### config.mk
export PLATFORM = ihp-sg13g2
export DESIGN_NAME = spi_tx_feeder
export DESIGN_NICKNAME = d
export VERILOG_FILES = /design/src/rtl/spi_tx_feeder.sv
export SDC_FILE = /design/constraint.sdc
export NUM_CORES = 1
export LEC_CHECK = 0
export BUFFER_PORTS_ARGS = -buffer_cell sg13g2_buf_1
export CORE_ASPECT_RATIO = 1.1
export CORE_UTILIZATION = 54
export DETAILED_ROUTE_END_ITERATION = 10
export PLACE_DENSITY = 0.81
export REMOVE_ABC_BUFFERS = 1
export SYNTH_ARGS = -nofsm -noshare
export SYNTH_HDL_FRONTEND = slang
export SYNTH_SLANG_ARGS = --single-unit
### constraint.sdc
create_clock -name clk -period 1.1 [get_ports clk]
set_input_delay 0.22 -clock clk [delete_from_list [all_inputs] [get_ports clk]]
set_output_delay 0.22 -clock clk [all_outputs]
set_load 0.02 [all_outputs]
### src/rtl/spi_tx_feeder.sv
// spi_tx_feeder: FIFO-buffered word launcher for spi_master, paced by cs; define SPI_TX_FEEDER_STATS_EN for sent/drop counters
module spi_tx_feeder #(
  parameter int DATA_WIDTH = 12,
  parameter int DEPTH      = 8,
  parameter int TIMEOUT    = 64,
  parameter int GAP_CYCLES = 4
) (
  input  logic                    clk,
  input  logic                    reset,
  input  logic [DATA_WIDTH-1:0]   wr_data,
  input  logic                    wr_valid,
  output logic                    wr_ready,
  output logic [DATA_WIDTH-1:0]   din,
  output logic                    new_data,
  input  logic                    cs,
  output logic                    busy,
  output logic [$clog2(DEPTH):0]  level,
  output logic                    timeout_err
`ifdef SPI_TX_FEEDER_STATS_EN
  ,
  output logic [15:0]             sent_count,
  output logic [7:0]              drop_count
`endif
);
  localparam int AW = $clog2(DEPTH);
  localparam int LW = AW + 1;
  localparam int CW = $clog2((TIMEOUT > GAP_CYCLES ? TIMEOUT : GAP_CYCLES) + 1);
  localparam logic [1:0] IDLE = 2'd0, LAUNCH = 2'd1, ACTIVE = 2'd2, GAP = 2'd3;
  logic [DATA_WIDTH-1:0] mem [DEPTH];
  logic [AW-1:0] wp, rp;
  logic [1:0] state;
  logic [CW-1:0] timer;
  logic cs_q, fall, rise, wr, pop, expire;
  assign fall = cs_q & ~cs;
  assign rise = ~cs_q & cs;
  assign wr_ready = level != LW'(DEPTH);
  assign wr = wr_valid & wr_ready;
  assign pop = state == LAUNCH && fall;
  // a fall on the expiry edge wins over the timeout
  assign expire = state == LAUNCH && !fall && timer == CW'(TIMEOUT);
  assign busy = state != IDLE || level != '0;
  always_ff @(posedge clk)
    if (wr) mem[wp] <= wr_data;
  always_ff @(posedge clk or negedge reset)
    if (!reset) begin
      wp          <= '0;
      rp          <= '0;
      level       <= '0;
      din         <= '0;
      new_data    <= 1'b0;
      timeout_err <= 1'b0;
      state       <= IDLE;
      cs_q        <= 1'b1;
      timer       <= '0;
    end else begin
      cs_q        <= cs;
      wp          <= wp + AW'(wr);
      rp          <= rp + AW'(pop);
      level       <= level + LW'(wr) - LW'(pop);
      timeout_err <= expire;
      case (state)
        IDLE:
          if (level != '0) begin
            state    <= LAUNCH;
            din      <= mem[rp];
            new_data <= 1'b1;
            timer    <= '0;
          end
        LAUNCH: begin
          timer <= timer + 1'b1;
          if (fall || expire) new_data <= 1'b0;
          if (fall) state <= ACTIVE;
          else if (expire) begin
            state <= GAP;
            timer <= '0;
          end
        end
        ACTIVE:
          if (rise) begin
            state <= GAP;
            timer <= '0;
          end
        GAP: begin
          timer <= timer + 1'b1;
          if (timer == CW'(GAP_CYCLES - 1)) state <= IDLE;
        end
        default: state <= IDLE;
      endcase
    end
`ifdef SPI_TX_FEEDER_STATS_EN
  always_ff @(posedge clk or negedge reset)
    if (!reset) begin
      sent_count <= '0;
      drop_count <= '0;
    end else begin
      sent_count <= sent_count + 16'(pop);
      drop_count <= drop_count + 8'(expire && drop_count != 8'hFF);
    end
`endif
endmodule

### ihp-sg13g2_excerpts/config.mk
# Some lines of ihp-sg13g2/config.mk
# The design's config.mk overrides what is set with ?=.
export DONT_USE_CELLS += \
sg13g2_lgcp_1 \
sg13g2_sighold \
sg13g2_slgcp_1 \
sg13g2_dfrbp_2
export MIN_ROUTING_LAYER    ?= Metal2
export MAX_ROUTING_LAYER    ?= Metal5
### ihp-sg13g2_excerpts/tech.lef
# Some lines of ihp-sg13g2/lef/sg13g2_tech.lef
LAYER Metal1
  TYPE ROUTING ;
  DIRECTION HORIZONTAL ;
  PITCH 0.42 ;
  WIDTH 0.16 ;
END Metal1
LAYER Metal2
  TYPE ROUTING ;
  DIRECTION VERTICAL ;
  PITCH 0.48 ;
  WIDTH 0.20 ;
END Metal2
LAYER Metal3
  TYPE ROUTING ;
  DIRECTION HORIZONTAL ;
  PITCH 0.42 ;
  WIDTH 0.20 ;
END Metal3
LAYER Metal4
  TYPE ROUTING ;
  DIRECTION VERTICAL ;
  PITCH 0.48 ;
  WIDTH 0.20 ;
END Metal4
LAYER Metal5
  TYPE ROUTING ;
  DIRECTION HORIZONTAL ;
  PITCH 0.42 ;
  WIDTH 0.20 ;
END Metal5
# Some lines of ihp-sg13g2/lef/sg13g2_stdcell.lef
SITE CoreSite
  CLASS CORE ;
  SIZE 0.48 BY 3.78 ;
END CoreSite
### ihp-sg13g2_excerpts/setRC.tcl
# Some lines of ihp-sg13g2/setRC.tcl
# kohm/um and pF/um, for estimates until the routed wires are extracted.
set_layer_rc -layer Metal2 -resistance 2.53519E-03 -capacitance 1.69121E-04
set_layer_rc -layer Metal3 -resistance 1.54329E-03 -capacitance 1.82832E-04
set_layer_rc -layer Metal4 -resistance 6.31424E-04 -capacitance 1.66454E-04
set_layer_rc -layer Metal5 -resistance 6.84051E-04 -capacitance 8.57431E-05
set_wire_rc -signal -resistance 2.07259E-03 -capacitance 1.73072E-04
set_wire_rc -clock -resistance 2.48603E-03 -capacitance 1.44812E-04
### ihp-sg13g2_excerpts/cells.lib
/* Excerpt of the cell library that the flow read, with its values unchanged. It holds, for a
   selection of cell families, the type with the most total area after synthesis (run 1). Some cells
   of the worst setup path after synthesis (run 1) are included. Some of that path's arcs have their
   delay table, in full. Everything else is left out. */
/* ihp-sg13g2/lib/sg13g2_stdcell_typ_1p20V_25C.lib */
library (sg13g2_stdcell_typ_1p20V_25C) {
  delay_model : table_lookup;
  capacitive_load_unit (1,pf);
  leakage_power_unit : "1pW";
  time_unit : "1ns";
  voltage_unit : "1V";
  nom_temperature : 25;
  nom_voltage : 1.2;
  operating_conditions (sg13g2_stdcell_typ_1p20V_25C) {
    process : 1;
    temperature : 25;
    voltage : 1.2;
  }
  lu_table_template (TIMING_DELAY_7x7ds1) {
    variable_1 : input_net_transition;
    variable_2 : total_output_net_capacitance;
  }
  cell (sg13g2_a21oi_1) {
    area : 9.072;
    cell_leakage_power : 114.477;
    pin (Y) {
      direction : "output";
      function : "!((A1*A2)+B1)";
      max_capacitance : 0.3;
    }
    pin (A1) {
      direction : "input";
      capacitance : 0.00301392;
    }
    pin (A2) {
      direction : "input";
      capacitance : 0.00304949;
    }
    pin (B1) {
      direction : "input";
      capacitance : 0.00287829;
    }
  }
  cell (sg13g2_buf_16) {
    area : 45.36;
    pin (X) {
      direction : "output";
      function : "A";
      max_capacitance : 4.8;
      timing () {
        related_pin : "A";
        timing_sense : positive_unate;
        timing_type : combinational;
        cell_rise (TIMING_DELAY_7x7ds1) {
          index_1 ("0.0186, 0.0966, 0.174, 0.3294, 0.6408, 1.263, 2.5074");
          index_2 ("0.001, 0.3744, 0.624, 1.0368, 1.728, 2.88, 4.8");
          values ( \
            "0.0559696, 0.129942, 0.174003, 0.246122, 0.366899, 0.567565, 0.901839", \
            "0.09361, 0.168776, 0.212744, 0.284899, 0.405533, 0.606663, 0.940961", \
            "0.118026, 0.195208, 0.238981, 0.311206, 0.431669, 0.632459, 0.966917", \
            "0.153532, 0.234971, 0.278392, 0.350112, 0.470125, 0.670778, 1.00496", \
            "0.20233, 0.294003, 0.336776, 0.408536, 0.527923, 0.72739, 1.06152", \
            "0.267844, 0.375442, 0.419163, 0.490642, 0.60992, 0.808407, 1.14129", \
            "0.357741, 0.487835, 0.534002, 0.609052, 0.728364, 0.926306, 1.25873" \
          );
        }
      }
    }
    pin (A) {
      direction : "input";
      capacitance : 0.0170499;
    }
  }
  cell (sg13g2_dfrbpq_1) {
    area : 48.9888;
    cell_leakage_power : 510.516;
    pin (Q) {
      direction : "output";
      function : "IQ";
      max_capacitance : 0.3;
      timing () {
        related_pin : "CLK";
        timing_sense : non_unate;
        timing_type : rising_edge;
        cell_rise (TIMING_DELAY_7x7ds1) {
          index_1 ("0.0186, 0.0966, 0.174, 0.3294, 0.6408, 1.263, 2.5074");
          index_2 ("0.001, 0.0234, 0.039, 0.0648, 0.108, 0.18, 0.3");
          values ( \
            "0.156312, 0.221556, 0.264872, 0.336742, 0.456284, 0.655461, 0.98727", \
            "0.193883, 0.259702, 0.303134, 0.374646, 0.494267, 0.693571, 1.02603", \
            "0.219552, 0.28525, 0.328671, 0.400172, 0.519756, 0.718981, 1.05283", \
            "0.258003, 0.323679, 0.367198, 0.438686, 0.558207, 0.75734, 1.0894", \
            "0.313349, 0.378983, 0.422406, 0.494019, 0.613563, 0.812697, 1.14462", \
            "0.389671, 0.455303, 0.498808, 0.570266, 0.689911, 0.889149, 1.22102", \
            "0.492522, 0.55849, 0.601935, 0.673454, 0.793027, 0.992345, 1.32417" \
          );
        }
      }
    }
    pin (CLK) {
      direction : "input";
      capacitance : 0.00276968;
    }
    pin (D) {
      direction : "input";
      capacitance : 0.00141962;
    }
    pin (RESET_B) {
      direction : "input";
      capacitance : 0.00508666;
    }
    ff (IQ,IQN) {
      clear : "RESET_B'";
      clocked_on : "CLK";
      next_state : "D";
    }
  }
  cell (sg13g2_mux2_1) {
    area : 18.144;
    cell_leakage_power : 246.339;
    pin (X) {
      direction : "output";
      function : "(!S*A0)+(S*A1)";
      max_capacitance : 0.3;
    }
    pin (A0) {
      direction : "input";
      capacitance : 0.00278055;
    }
    pin (A1) {
      direction : "input";
      capacitance : 0.00288461;
    }
    pin (S) {
      direction : "input";
      capacitance : 0.00505031;
    }
  }
}
-- Yosys cells after proc, flatten, opt, wreduce, memory -nomap -nowiden
Memories as Yosys holds them, arrays and structs flattened. A register that Yosys moved wholly into a read port is not among the register bits.
Cells that the tools add are included.
- register bits: 22
- latch bits: 0
- RAM bits: 96
- ROM bits: 0
- bits of input ports: 16
- logic and storage cells: 61
- memories kept: 1
- memory list (memory ; words ; width ; rd ports ; clocked after memory_dff ; wr ports ; line ; text):
    mem ; 8 ; 12 ; 1 ; 1 ; 1 ; 29 ; logic [DATA_WIDTH-1:0] mem [DEPTH];
- add/subtract/negate cells: 5
- multiply operators: 0
- div/mod/pow operators: 0
- magnitude comparators: 0
- equal/unequal tests: 11
- shift operators: 0
- mux-type cells: 16
- bitwise operators: 5
- reduce and logical (&&, ||, !) cells: 15
- operators with widths (operator ; count):
    $mux W7 ; 4
    $pmux W7 S4 ; 1
    $mux W2 ; 5
    $pmux W2 S4 ; 1
    $add A7 B1 Y7 const B ; 1
    $eq A7 B2 Y1 const B ; 1
    $eq A7 B7 Y1 const B ; 1
    $add A3 B1 Y3 ; 2
    $ne A2 B2 Y1 const B ; 3
    $add A4 B1 Y4 ; 1
    $eq A2 B2 Y1 const B ; 2
    $mux W1 ; 4
    $ne A4 B4 Y1 const B ; 1
    $reduce_and A2 Y1 ; 2
    $reduce_and A4 Y1 ; 1
    $reduce_bool A2 Y1 ; 2
    $reduce_bool A4 Y1 ; 1
    $sub A4 B1 Y4 ; 1
    $and A1 B1 Y1 ; 3
    $logic_and A1 B1 Y1 ; 3
    $ne A3 B3 Y1 const B ; 1
    $reduce_and A3 Y1 ; 1
    $eq A2 B1 Y1 const B ; 1
    $logic_not A1 Y1 ; 2
    5 further kinds ; 7

-- Longest topological paths before layout
Gate-level depths: netlist (run 1).
- depth in word-level cells: 8
- gate-level depth with buffers: 8

-- Worst setup path before layout (run 1)
No wires, ideal clock.
- kind: register to register
- start point: reg level[0]
- end point: mem mem[7][10]
- setup time: 0.118 ns
- arrival time: 1.147 ns
- required time: 0.982 ns
- setup slack: -0.165 ns
- cell stages (with the launch flop): 9
- path buffers: 3
- path through: dfrbpq_1 buf_16 nor3_2 a21oi_2 and2_1 buf_8 nand3_1 buf_4 mux2_1
- longest elaborated chain between the ends: 4
- RTL lines (element ; line ; text):
    start: declaration ; 17 ; output logic [$clog2(DEPTH):0] level,
    start signal: assignment ; 59 ; level <= level + LW'(wr) - LW'(pop);
    $ne A4 B4 Y1 ; 36 ; assign wr_ready = level != LW'(DEPTH);
    $and A1 B1 Y1 ; 37 ; assign wr = wr_valid & wr_ready;
    $mux W1 ; 43 ; if (wr) mem[wp] <= wr_data;
    $mux W1 (not written as such) ; 43 ;
    end: declaration ; 29 ;
Every way passes these cells.

-- Worst setup path in the final report (run 1)
- start point: reg level[1]
- end point: out busy
- longest elaborated chain between the ends: 2
- RTL lines (element ; line ; text):
    $reduce_bool A4 Y1 ; 41 ; assign busy = state != IDLE || level != '0;
    $logic_or A1 B1 Y1 ; 41 ;
    end: declaration ; 16 ; output logic busy,
Every way passes these cells.

-- Use of the excerpt's cells after synthesis (run 1)
- instances and area (cell ; count ; area of all instances (um^2)):
    dfrbpq_1 ; 130 ; 6368.5
    mux2_1 ; 96 ; 1741.8
    a21oi_1 ; 28 ; 254.0
    buf_16 ; 1 ; 45.4
    types not in the excerpt (31) ; 199 ; 2554.4
    all cells ; 454 ; 10964.2

-- Worst setup path after synthesis (run 1), arc by arc
No wires, ideal clock.
- kind: register to register
- launch clock arrival: 0.0000 ns
- arc by arc (cell ; timing arc ; edge in and out ; input transition (ns) ; fanout ; load (pF) ; cell delay (ns) ; output arrival (ns)):
    dfrbpq_1 ; CLK->Q ; rise->rise ; 0.0000 ; 2 ; 0.0373 ; 0.2511 ; 0.2511
    buf_16 ; A->X ; rise->rise ; 0.1589 ; 9 ; 0.0309 ; 0.1194 ; 0.3705
    nor3_2 ; B->Y ; rise->fall ; 0.0284 ; 2 ; 0.0088 ; 0.0389 ; 0.4094
    a21oi_2 ; A2->Y ; fall->rise ; 0.0493 ; 5 ; 0.0188 ; 0.1149 ; 0.5244
    and2_1 ; B->X ; rise->rise ; 0.1043 ; 1 ; 0.0087 ; 0.1279 ; 0.6522
    buf_8 ; A->X ; rise->rise ; 0.0500 ; 6 ; 0.0202 ; 0.0786 ; 0.7309
    nand3_1 ; C->Y ; rise->fall ; 0.0251 ; 3 ; 0.0136 ; 0.1354 ; 0.8663
    buf_4 ; A->X ; fall->fall ; 0.1375 ; 10 ; 0.0500 ; 0.1480 ; 1.0143
    mux2_1 ; S->X ; fall->rise ; 0.0552 ; 1 ; 0.0014 ; 0.1325 ; 1.1468
- arrival time: 1.1468 ns
- required time: 0.9822 ns
- setup slack: -0.1646 ns

==> results of run 1 <==
==> metrics by stage <==
| stage | setup TNS [ps] | std cells |
|---|---|---|
| detailed placement | -1070 | 603 |
| global placement | -300 | 603 |
| CTS | -849 | 659 |
| global route | -6310 | 663 |
| floorplan | -29130 | 506 |
| finish | -2860 | 663 |
==> cells in the mapped netlist (7+ instances only) <==
| cell | count |
|---|---|
| dfrbpq_1 | 130 |
| nand2_1 | 20 |
| inv_1 | 12 |
| buf_4 | 8 |
| buf_1 | 21 |
| nor2b_1 | 16 |
| xnor2_1 | 9 |
| mux4_1 | 24 |
| nor2_1 | 21 |
| a21oi_1 | 28 |
| buf_2 | 11 |
| a22oi_1 | 7 |
| nand3_1 | 10 |
| mux2_1 | 96 |
==> cell families after synthesis <==
logic type                Yosys count
buffers and inverters              55
DFF                               130
muxes                             120
xor gates and xnor gates           14
other                               1
and+or+nand+nor                    92
AOI/OAI and AO/OA                  42
==> registers in the layout, indices dropped and copies added, names as in the netlist, 2 cells and up <==
name	count
din	12
level	4
mem	96
rp	3
state	2
timer	7
wp	3
==> worst max path at each step <==
stage                            end  startpoint
after floorplan               din[0]       rp[2]
after global placement    mem[6][10]    wr_valid
after detailed placement    timer[1]    level[0]
after CTS                       busy    level[1]
after global routing            busy    level[2]
final                           busy    level[1]
==> cells in the final DEF, fill, tap and decap left out, drive strengths merged <==
master / count
buf: 154
dfrbpq: 130
mux2: 96
tiehi: 96
a21oi: 29
mux4: 24
nor2: 22
nand2: 20
nor2b: 17
inv: 14
nand3: 10
xnor2: 9
a22oi: 7
nor3: 6
nand2b: 5
xor2: 5
o21ai: 4
or2: 3
and2: 2
nor4: 2
or3: 1
a221oi: 1
and3: 1
and4: 1
a21o: 1
nand4: 1
nand3b: 1
dlygate4sd3: 1
==> cell type report <==
type / instances / area [µm²]
sequential: 130 / 6380
fill: 782 / 5860
clock inverter: 2 / 10.9
timing repair buffer: 106 / 1340
clock buffer: 49 / 1500
inverter: 12 / 65.3
multi-input combinational: 268 / 4110
tie: 96 / 697
==> repair_timing <==
item,in CTS,in global routing
endpoints found under the setup margin,25,116
hold buffers,1,0
gates cloned,0,0
setup buffers,4,5
endpoints found under the hold margin,1,0
pin swaps,4,6
gates resized for setup,25,29
==> power by group through the flow <==
stage                     Combinational [µW]  Clock (µW)  Sequential, µW
after floorplan                         3270           0           10600
after global placement                  4940           0           10400
after detailed placement                5090           0           10500
after CTS                               5310        6080           10500
after global routing                    6000        6320           10700
final                                   5550        6050           10500
==> metal layers <==
metal | up-vias | GRT usage | share of wire
Metal1 | 2050 | - | -
Metal2 | 1901 | 0.208 | 0.54
Metal3 | 87 | 0.134 | 0.44
Metal4 | 0 | 0 | 0.020
Metal5 | - | 0 | 0
==> impl_metrics.env, run 1 <==
export IMPL_drv_slew=0
export IMPL_track_usage=0.0836
export IMPL_rsz0062_at_grt="true"
export IMPL_ys_seq_elements=130
export IMPL_core_mm2=0.0200
export IMPL_slew_limit_headroom=0.902
export IMPL_yosys_area_share_simple=0.0725
export IMPL_p_sw_uw=4910
export IMPL_grt_max_degree=17
export IMPL_utilization=0.706
export IMPL_fmax_mhz=770
export IMPL_clock_power_share=0.274
export IMPL_crit_buf_inv=3
export IMPL_r2r_end="mem[7][9]"
export IMPL_power_uw=22100
export IMPL_setup_violations_final=76
export IMPL_place_hpwl_um=12800
export IMPL_worstHoldStart="wr_data[4]"
export IMPL_wire_per_inst_um=29.0
export IMPL_timing_rr_start="level[2]"
export IMPL_dieWidth_um=171
export IMPL_min_path_type="input pin to flip-flop"
export IMPL_cts_root_buf="buf_8"
export IMPL_cpPeakStageDelay_ps=190
export IMPL_grt_pass1_wl_um=29800
export IMPL_critPathKind="flip-flop to output port"
export IMPL_synthFlopType="dfrbpq_1"
export IMPL_viasPerCell=6.09
export IMPL_hold_ws_ps=150
export IMPL_initial_utilization=0.549
export IMPL_placed_area_mm2=0.0122
export IMPL_die_y_um=184
export IMPL_drt_iter0_markers=169
export IMPL_worstPathCellList="buf_8 > nor4_2 > buf_2 > nand2_1 > buf_2"
export IMPL_wl_metal4_um=391
export IMPL_cp_start_kind="flip-flop"
export IMPL_port_buffers=35
export IMPL_num_vias=4038
export IMPL_critPathTopFamily="buffers and inverters"
export IMPL_hold_depth=2
export IMPL_worstPathRequired_ps=880
export IMPL_gp_congestion=0.467
export IMPL_cts_tree="built"
export IMPL_dr_pass1_iters=4
export IMPL_synth_comb_area_leader="multiplexers"
export IMPL_p_leak_uw=0.505
export IMPL_yosysTopAreaCellShare=0.581
export IMPL_hold_viol=0
export IMPL_worst_pin_slew_ps=245
export IMPL_cap_violations=0
export IMPL_crit_fanout=2
export IMPL_p_sw_frac=0.222
export IMPL_ys_warn_count=1
export IMPL_min_to="mem[5][4]"
export IMPL_numCtsBuffers=49
export IMPL_ant_nets=0
export IMPL_synth_xor_area_frac=0.0185
export IMPL_seqPwrFrac=0.475
export IMPL_grt_overflow_total=0
export IMPL_cp_depth=5
export IMPL_fanout_violations=1
export IMPL_p_per_area_mw_per_mm2=1570
export IMPL_synth_top_cells_by_area="dfrbpq_1 (58%), mux2_1 (16%), mux4_1 (8.3%)"
export IMPL_diodes=0
export IMPL_postSynthAreaPerCell_um2=24.2
export IMPL_slowest_stage="dfrbpq_2"
export IMPL_p_int_uw=17200
export IMPL_min_period_ps=1300
export IMPL_synth_area_leader_cell="dfrbpq_1"
export IMPL_yosysSeqAreaShare=0.581
export IMPL_antenna_found_initial=0
export IMPL_cp_common_cell="buf_2"
export IMPL_cts_htree_levels=5
export IMPL_fp_dieArea_mm2=0.0315
export IMPL_reg2regPathDepth=7
export IMPL_clock_sinks=130
export IMPL_cts_buffer_depth=3
export IMPL_syn_area_mm2=0.0110
export IMPL_metal3_length_um=8410
export IMPL_clk_pin_slew_ps=20
export IMPL_postLayoutCellArea_mm2=0.0141
export IMPL_ir_worst_vdd_mv=13.8
export IMPL_outcome="finished with violations"
export IMPL_synth_compound_area_share=0.0372
export IMPL_worstSetupEndpointType="output port"
export IMPL_grt_pass1_vias=4274
export IMPL_violations="fanout limit, setup timing"
export IMPL_layout_nets=679
export IMPL_io_pins=36
export IMPL_wl_um=19200
export IMPL_area_growth_pct=28.5
export IMPL_synth_mux_area_frac=0.242
export IMPL_p_comb_frac=0.251
export IMPL_drive_above_1_share=0.183
export IMPL_worstPathArrival_ps=1080
export IMPL_dp_slack_ps=-53.6
export IMPL_yosysUniqueCellTypes=35
export IMPL_clock_skew_ps=5.73
export IMPL_fin_ws_ps=-198
export IMPL_num_rows=39
export IMPL_timing_final_crit_share=1.18
export IMPL_wl_metal2_um=10400
export IMPL_nWellTaps=0
export IMPL_clkLatencyLatePin_ps=360
export IMPL_r2r_slack_ps=-70
export IMPL_synthCells=454
export IMPL_drc=0
(Power assumes the default switching activity.)
==> run 2, diff against run 1 <==
Settings changed: BUFFER_PORTS_ARGS -buffer_cell sg13g2_buf_1 to -buffer_cell sg13g2_buf_4.
==> impl_metrics.env, run 2 (same netlist as run 1, synthesis figures left out) <==
export IMPL_worst_pin_slew_ps=240
export IMPL_worstPathRequired_ps=880
export IMPL_ant_nets=0
export IMPL_min_period_ps=1260
export IMPL_worstPathCellList="nor4_2 > buf_2 > nand2_2 > buf_8"
export IMPL_fill_cells=754
export IMPL_metal3_length_um=7920
export IMPL_num_rows=39
export IMPL_regMostFlops="mem"
export IMPL_timing_rr_start="level[2]"
export IMPL_r2r_slack_ps=-30
export IMPL_slowest_stage="dfrbpq_2"
export IMPL_crit_buf_inv=2
export IMPL_drive_above_1_share=0.218
export IMPL_clkLatencyLatePin_ps=370
export IMPL_cpPeakStageDelay_ps=200
export IMPL_cts_buffer_depth=3
export IMPL_final_common_cell="dfrbpq_1"
export IMPL_ir_worst_vdd_mv=34.1
export IMPL_drt_iter0_markers=258
export IMPL_area_growth_pct=29.5
export IMPL_finalNonFillerCells=661
export IMPL_largest_register_ffs=96
export IMPL_layout_nets=677
export IMPL_rsz0062_at_grt="true"
export IMPL_clk_pin_slew_ps=20
export IMPL_track_usage=0.0837
export IMPL_grt_pass1_vias=4266
export IMPL_critPathKind="flip-flop to output port"
export IMPL_cts_tree="built"
export IMPL_regArea_mm2=0.00638
export IMPL_fin_ws_ps=-161
export IMPL_cts_root_buf="buf_8"
export IMPL_r2r_end="mem[7][10]"
export IMPL_setup_violations_final=35
export IMPL_port_buffers=35
export IMPL_clock_skew_ps=6.97
export IMPL_critPathTopFamily="simple AND/OR/NAND/NOR gates"
export IMPL_drv_slew=0
export IMPL_initial_utilization=0.549
export IMPL_grt_pass1_wl_um=29600
export IMPL_io_pins=36
export IMPL_postLayoutCellArea_mm2=0.0142
export IMPL_wl_metal4_um=445
export IMPL_cts_htree_levels=5
export IMPL_timing_final_crit_share=1.15
export IMPL_grt_max_degree=17
export IMPL_numCtsBuffers=49
export IMPL_wl_metal2_um=10800
export IMPL_reg2regPathDepth=6
export IMPL_crit_fanout=3
export IMPL_hold_viol=0
export IMPL_power_uw=22200
export IMPL_top_regs="mem: 96 flops, din: 12 flops, timer: 7 flops"
export IMPL_placedCellCount=598
export IMPL_hold_ws_ps=55.2
export IMPL_fmax_mhz=793
export IMPL_drc=0
export IMPL_p_leak_uw=0.504
export IMPL_antenna_found_initial=0
export IMPL_viasPerCell=6.07
export IMPL_worstPathArrival_ps=1040
export IMPL_wire_per_inst_um=29.0
export IMPL_worstSetupEndpointType="output port"
export IMPL_num_vias=4009
export IMPL_outcome="finished with violations"
export IMPL_cp_start_kind="flip-flop"
export IMPL_gp_congestion=0.472
export IMPL_placed_area_mm2=0.0123
export IMPL_place_hpwl_um=12800
export IMPL_fanout_violations=1
export IMPL_slew_limit_headroom=0.904
export IMPL_min_path_type="input pin to asynchronous set/reset pin"
export IMPL_grt_overflow_total=0
export IMPL_violations="fanout limit, setup timing"
export IMPL_diodes=0
export IMPL_wl_um=19200
export IMPL_dieWidth_um=171
export IMPL_fp_dieArea_mm2=0.0315
export IMPL_multi_input_area_mm2=0.00413
export IMPL_clock_sinks=130
export IMPL_utilization=0.712
export IMPL_nWellTaps=0
export IMPL_highest_layer="Metal5"
export IMPL_die_y_um=184
export IMPL_mostFrequentLayoutCells="dfrbpq_1 (125), mux2_1 (96), tiehi (96)"
export IMPL_dr_pass1_iters=4
export IMPL_core_mm2=0.0200
export IMPL_cap_violations=0
export IMPL_p_per_area_mw_per_mm2=1560
==> run 2: cell types whose count changed in the layout (fill, tap and decap cells not counted) <==
cell      previous run  this run
buf_2               17        10
a21oi_2              1         2
a21oi_1             28        27
nor2b_1             16        14
buf_4                5        36
nor2b_2              1         3
dfrbpq_2             4         5
nand2_2              7         9
buf_1               53        34
nand2_1             13        11
dfrbpq_1           126       125
buf_8               63        56
==> run 2: worst max path at each step <==
stage | start | endpoint | slack, ps | depth (start not counted)
5_1_grt | level[2] | busy | -220 | 4
2_1_floorplan | rp[2] | din[0] | -490 | 4
3_5_place_dp | wr_valid | mem[6][9] | -90 | 7
4_1_cts | level[2] | busy | -100 | 4
3_3_place_gp | wr_valid | mem[0][2] | -40 | 8
6_report | level[2] | busy | -160 | 4
==> run 2: timing repair <==
action / 4_1_cts / 5_1_grt
pin swaps: 1 / 7
hold buffers: 1 / 0
resized for setup: 19 / 26
setup buffers: 3 / 8
endpoints found under the hold margin: 1 / 0
setup endpoints to repair: 92 / 117
==> run 2: where the power goes <==
group,internal (µW),total (µW),switching [µW]
Combinational,3360,5600,2240
Sequential,9550,10500,972
Clock,4310,6040,1730
Total,17200,22200,4950
==> run 2: layer usage <==
| layer | vias to the layer above | GRT usage |
|---|---|---|
| Metal5 | - | 0 |
| Metal4 | 2 | 0.00287 |
| Metal3 | 82 | 0.126 |
| Metal2 | 1872 | 0.216 |
| Metal1 | 2053 | - |
==> run 2: cell type report <==
class / count / share of cell area
sequential: 130 / 0.449
multi-input combinational: 268 / 0.291
clock buffer: 49 / 0.106
timing repair buffer: 104 / 0.0999
tie: 96 / 0.0491
inverter: 12 / 0.00460
clock inverter: 2 / 0.000767
==> run 2: metrics by stage <==
stage               TNS, ps  worst slack [ps]
floorplan            -29130              -487
global placement      -1240             -38.8
detailed placement    -3710             -91.7
CTS                    -518             -95.5
global route          -4270              -219
finish                 -510              -161
==> run 3, diff against run 2 <==
Settings changed: CELL_PAD_IN_SITES_DETAIL_PLACEMENT from default to 1, CELL_PAD_IN_SITES_GLOBAL_PLACEMENT from default to 2, CORE_UTILIZATION 54 to 41.
==> impl_metrics.env, run 3 (same netlist as run 1, synthesis figures left out) <==
export IMPL_fill_cells=1561
export IMPL_ir_worst_vdd_mv=17.4
export IMPL_area_growth_pct=32.0
export IMPL_grt_pass1_wl_um=31800
export IMPL_wl_metal2_um=11900
export IMPL_cts_buffer_depth=3
export IMPL_crit_fanout=2
export IMPL_num_rows=45
export IMPL_placed_area_mm2=0.0124
export IMPL_utilization=0.547
export IMPL_timing_final_crit_share=1.17
export IMPL_min_period_ps=1290
export IMPL_num_vias=3988
export IMPL_nWellTaps=0
export IMPL_wl_um=20500
export IMPL_core_mm2=0.0265
export IMPL_top_regs="mem: 96 flops, din: 12 flops, timer: 7 flops"
export IMPL_min_path_type="input pin to asynchronous set/reset pin"
export IMPL_drc=0
export IMPL_highest_layer="Metal4"
export IMPL_fp_dieArea_mm2=0.0394
export IMPL_layout_nets=693
export IMPL_cap_violations=0
export IMPL_numCtsBuffers=49
export IMPL_place_hpwl_um=14100
export IMPL_rsz0062_at_grt="true"
export IMPL_cts_htree_levels=5
export IMPL_grt_pass1_vias=4447
export IMPL_wl_metal4_um=246
export IMPL_reg2regPathDepth=8
export IMPL_wire_per_inst_um=30.3
export IMPL_io_pins=36
export IMPL_worst_pin_slew_ps=183
export IMPL_port_buffers=35
export IMPL_dp_slack_ps=-137
export IMPL_r2r_slack_ps=-120
export IMPL_r2r_end="mem[2][7]"
export IMPL_power_uw=22400
export IMPL_worstPathRequired_ps=880
export IMPL_mostFrequentLayoutCells="dfrbpq_1 (128), mux2_1 (96), tiehi (96)"
export IMPL_clock_skew_ps=10.9
export IMPL_multi_input_area_mm2=0.00414
export IMPL_cts_root_buf="buf_8"
export IMPL_setup_violations_final=103
export IMPL_drv_slew=0
export IMPL_initial_utilization=0.414
export IMPL_timing_rr_start="level[1]"
export IMPL_dr_pass1_iters=4
export IMPL_outcome="finished with violations"
export IMPL_cts_tree="built"
export IMPL_worstPathArrival_ps=1070
export IMPL_p_leak_uw=0.812
export IMPL_antenna_found_initial=0
export IMPL_postLayoutCellArea_mm2=0.0145
export IMPL_fmax_mhz=776
export IMPL_gp_congestion=0.463
export IMPL_largest_register_ffs=96
export IMPL_cp_start_kind="flip-flop"
export IMPL_fin_ws_ps=-189
export IMPL_viasPerCell=5.89
export IMPL_worstSetupEndpointType="output port"
export IMPL_critPathKind="flip-flop to output port"
export IMPL_ant_nets=0
export IMPL_drt_iter0_markers=169
export IMPL_hold_viol=0
export IMPL_final_common_cell="dfrbpq_1"
export IMPL_regMostFlops="mem"
export IMPL_clk_pin_slew_ps=20
export IMPL_violations="fanout limit, setup timing"
export IMPL_grt_max_degree=17
export IMPL_slew_limit_headroom=0.927
export IMPL_diodes=0
export IMPL_dieWidth_um=191
export IMPL_p_per_area_mw_per_mm2=1550
export IMPL_fanout_violations=1
export IMPL_grt_overflow_total=0
export IMPL_metal3_length_um=8350
export IMPL_regArea_mm2=0.00637
export IMPL_drive_above_1_share=0.233
export IMPL_track_usage=0.0720
export IMPL_die_y_um=207
export IMPL_clkLatencyLatePin_ps=370
export IMPL_clock_sinks=130
==> run 3: per-layer routing <==
metal | GRT usage | up-vias
Metal5 | 0 | -
Metal4 | 0 | 0
Metal3 | 0.107 | 44
Metal2 | 0.190 | 1851
Metal1 | - | 2093
==> run 3: worst max path at each step <==
stage | start | end | slack [ps]
5_1_grt | level[1] | busy | -300
3_3_place_gp | wr_valid | mem[5][5] | -110
3_5_place_dp | wr_valid | mem[5][2] | -140
6_report | level[1] | busy | -190
2_1_floorplan | rp[2] | din[0] | -490
4_1_cts | level[0] | busy | -190
==> run 3: per-stage QoR <==
stage / hold slack, ps / TNS [ps] / cells
2_1_floorplan: 271 / -29130 / 506
3_3_place_gp: 294 / -3720 / 605
3_5_place_dp: 299 / -6050 / 605
4_1_cts: 36.8 / -5460 / 667
5_1_grt: 33.6 / -19640 / 677
6_report: 71.9 / -6820 / 677
==> run 3: cell type report <==
cell class,count,share of cell area
flip-flops and latches,130,0.440
multi-input cells,268,0.286
tie cells,96,0.0481
clock buffers,49,0.104
repair buffers,120,0.116
clock inverters,2,0.000752
inverters,12,0.00451
==> run 3: critical path, cell delays in order (launching register included) <==
cell      delay, ps
dfrbpq_1        180
buf_2            90
nor4_2          170
buf_2           120
nand2_2          50
buf_8            90
==> run 3: where the power goes <==
group | switching [µW] | internal, µW
Sequential | 954 | 9540
Clock | 1790 | 4310
Combinational | 2250 | 3600
==> run 3: what timing repair did <==
action	CTS	global route
setup buffers	13	11
endpoints found under the setup margin	95	123
hold buffers	1	0
hold endpoints to repair	1	0
resized for setup	30	26
pin swaps	4	7
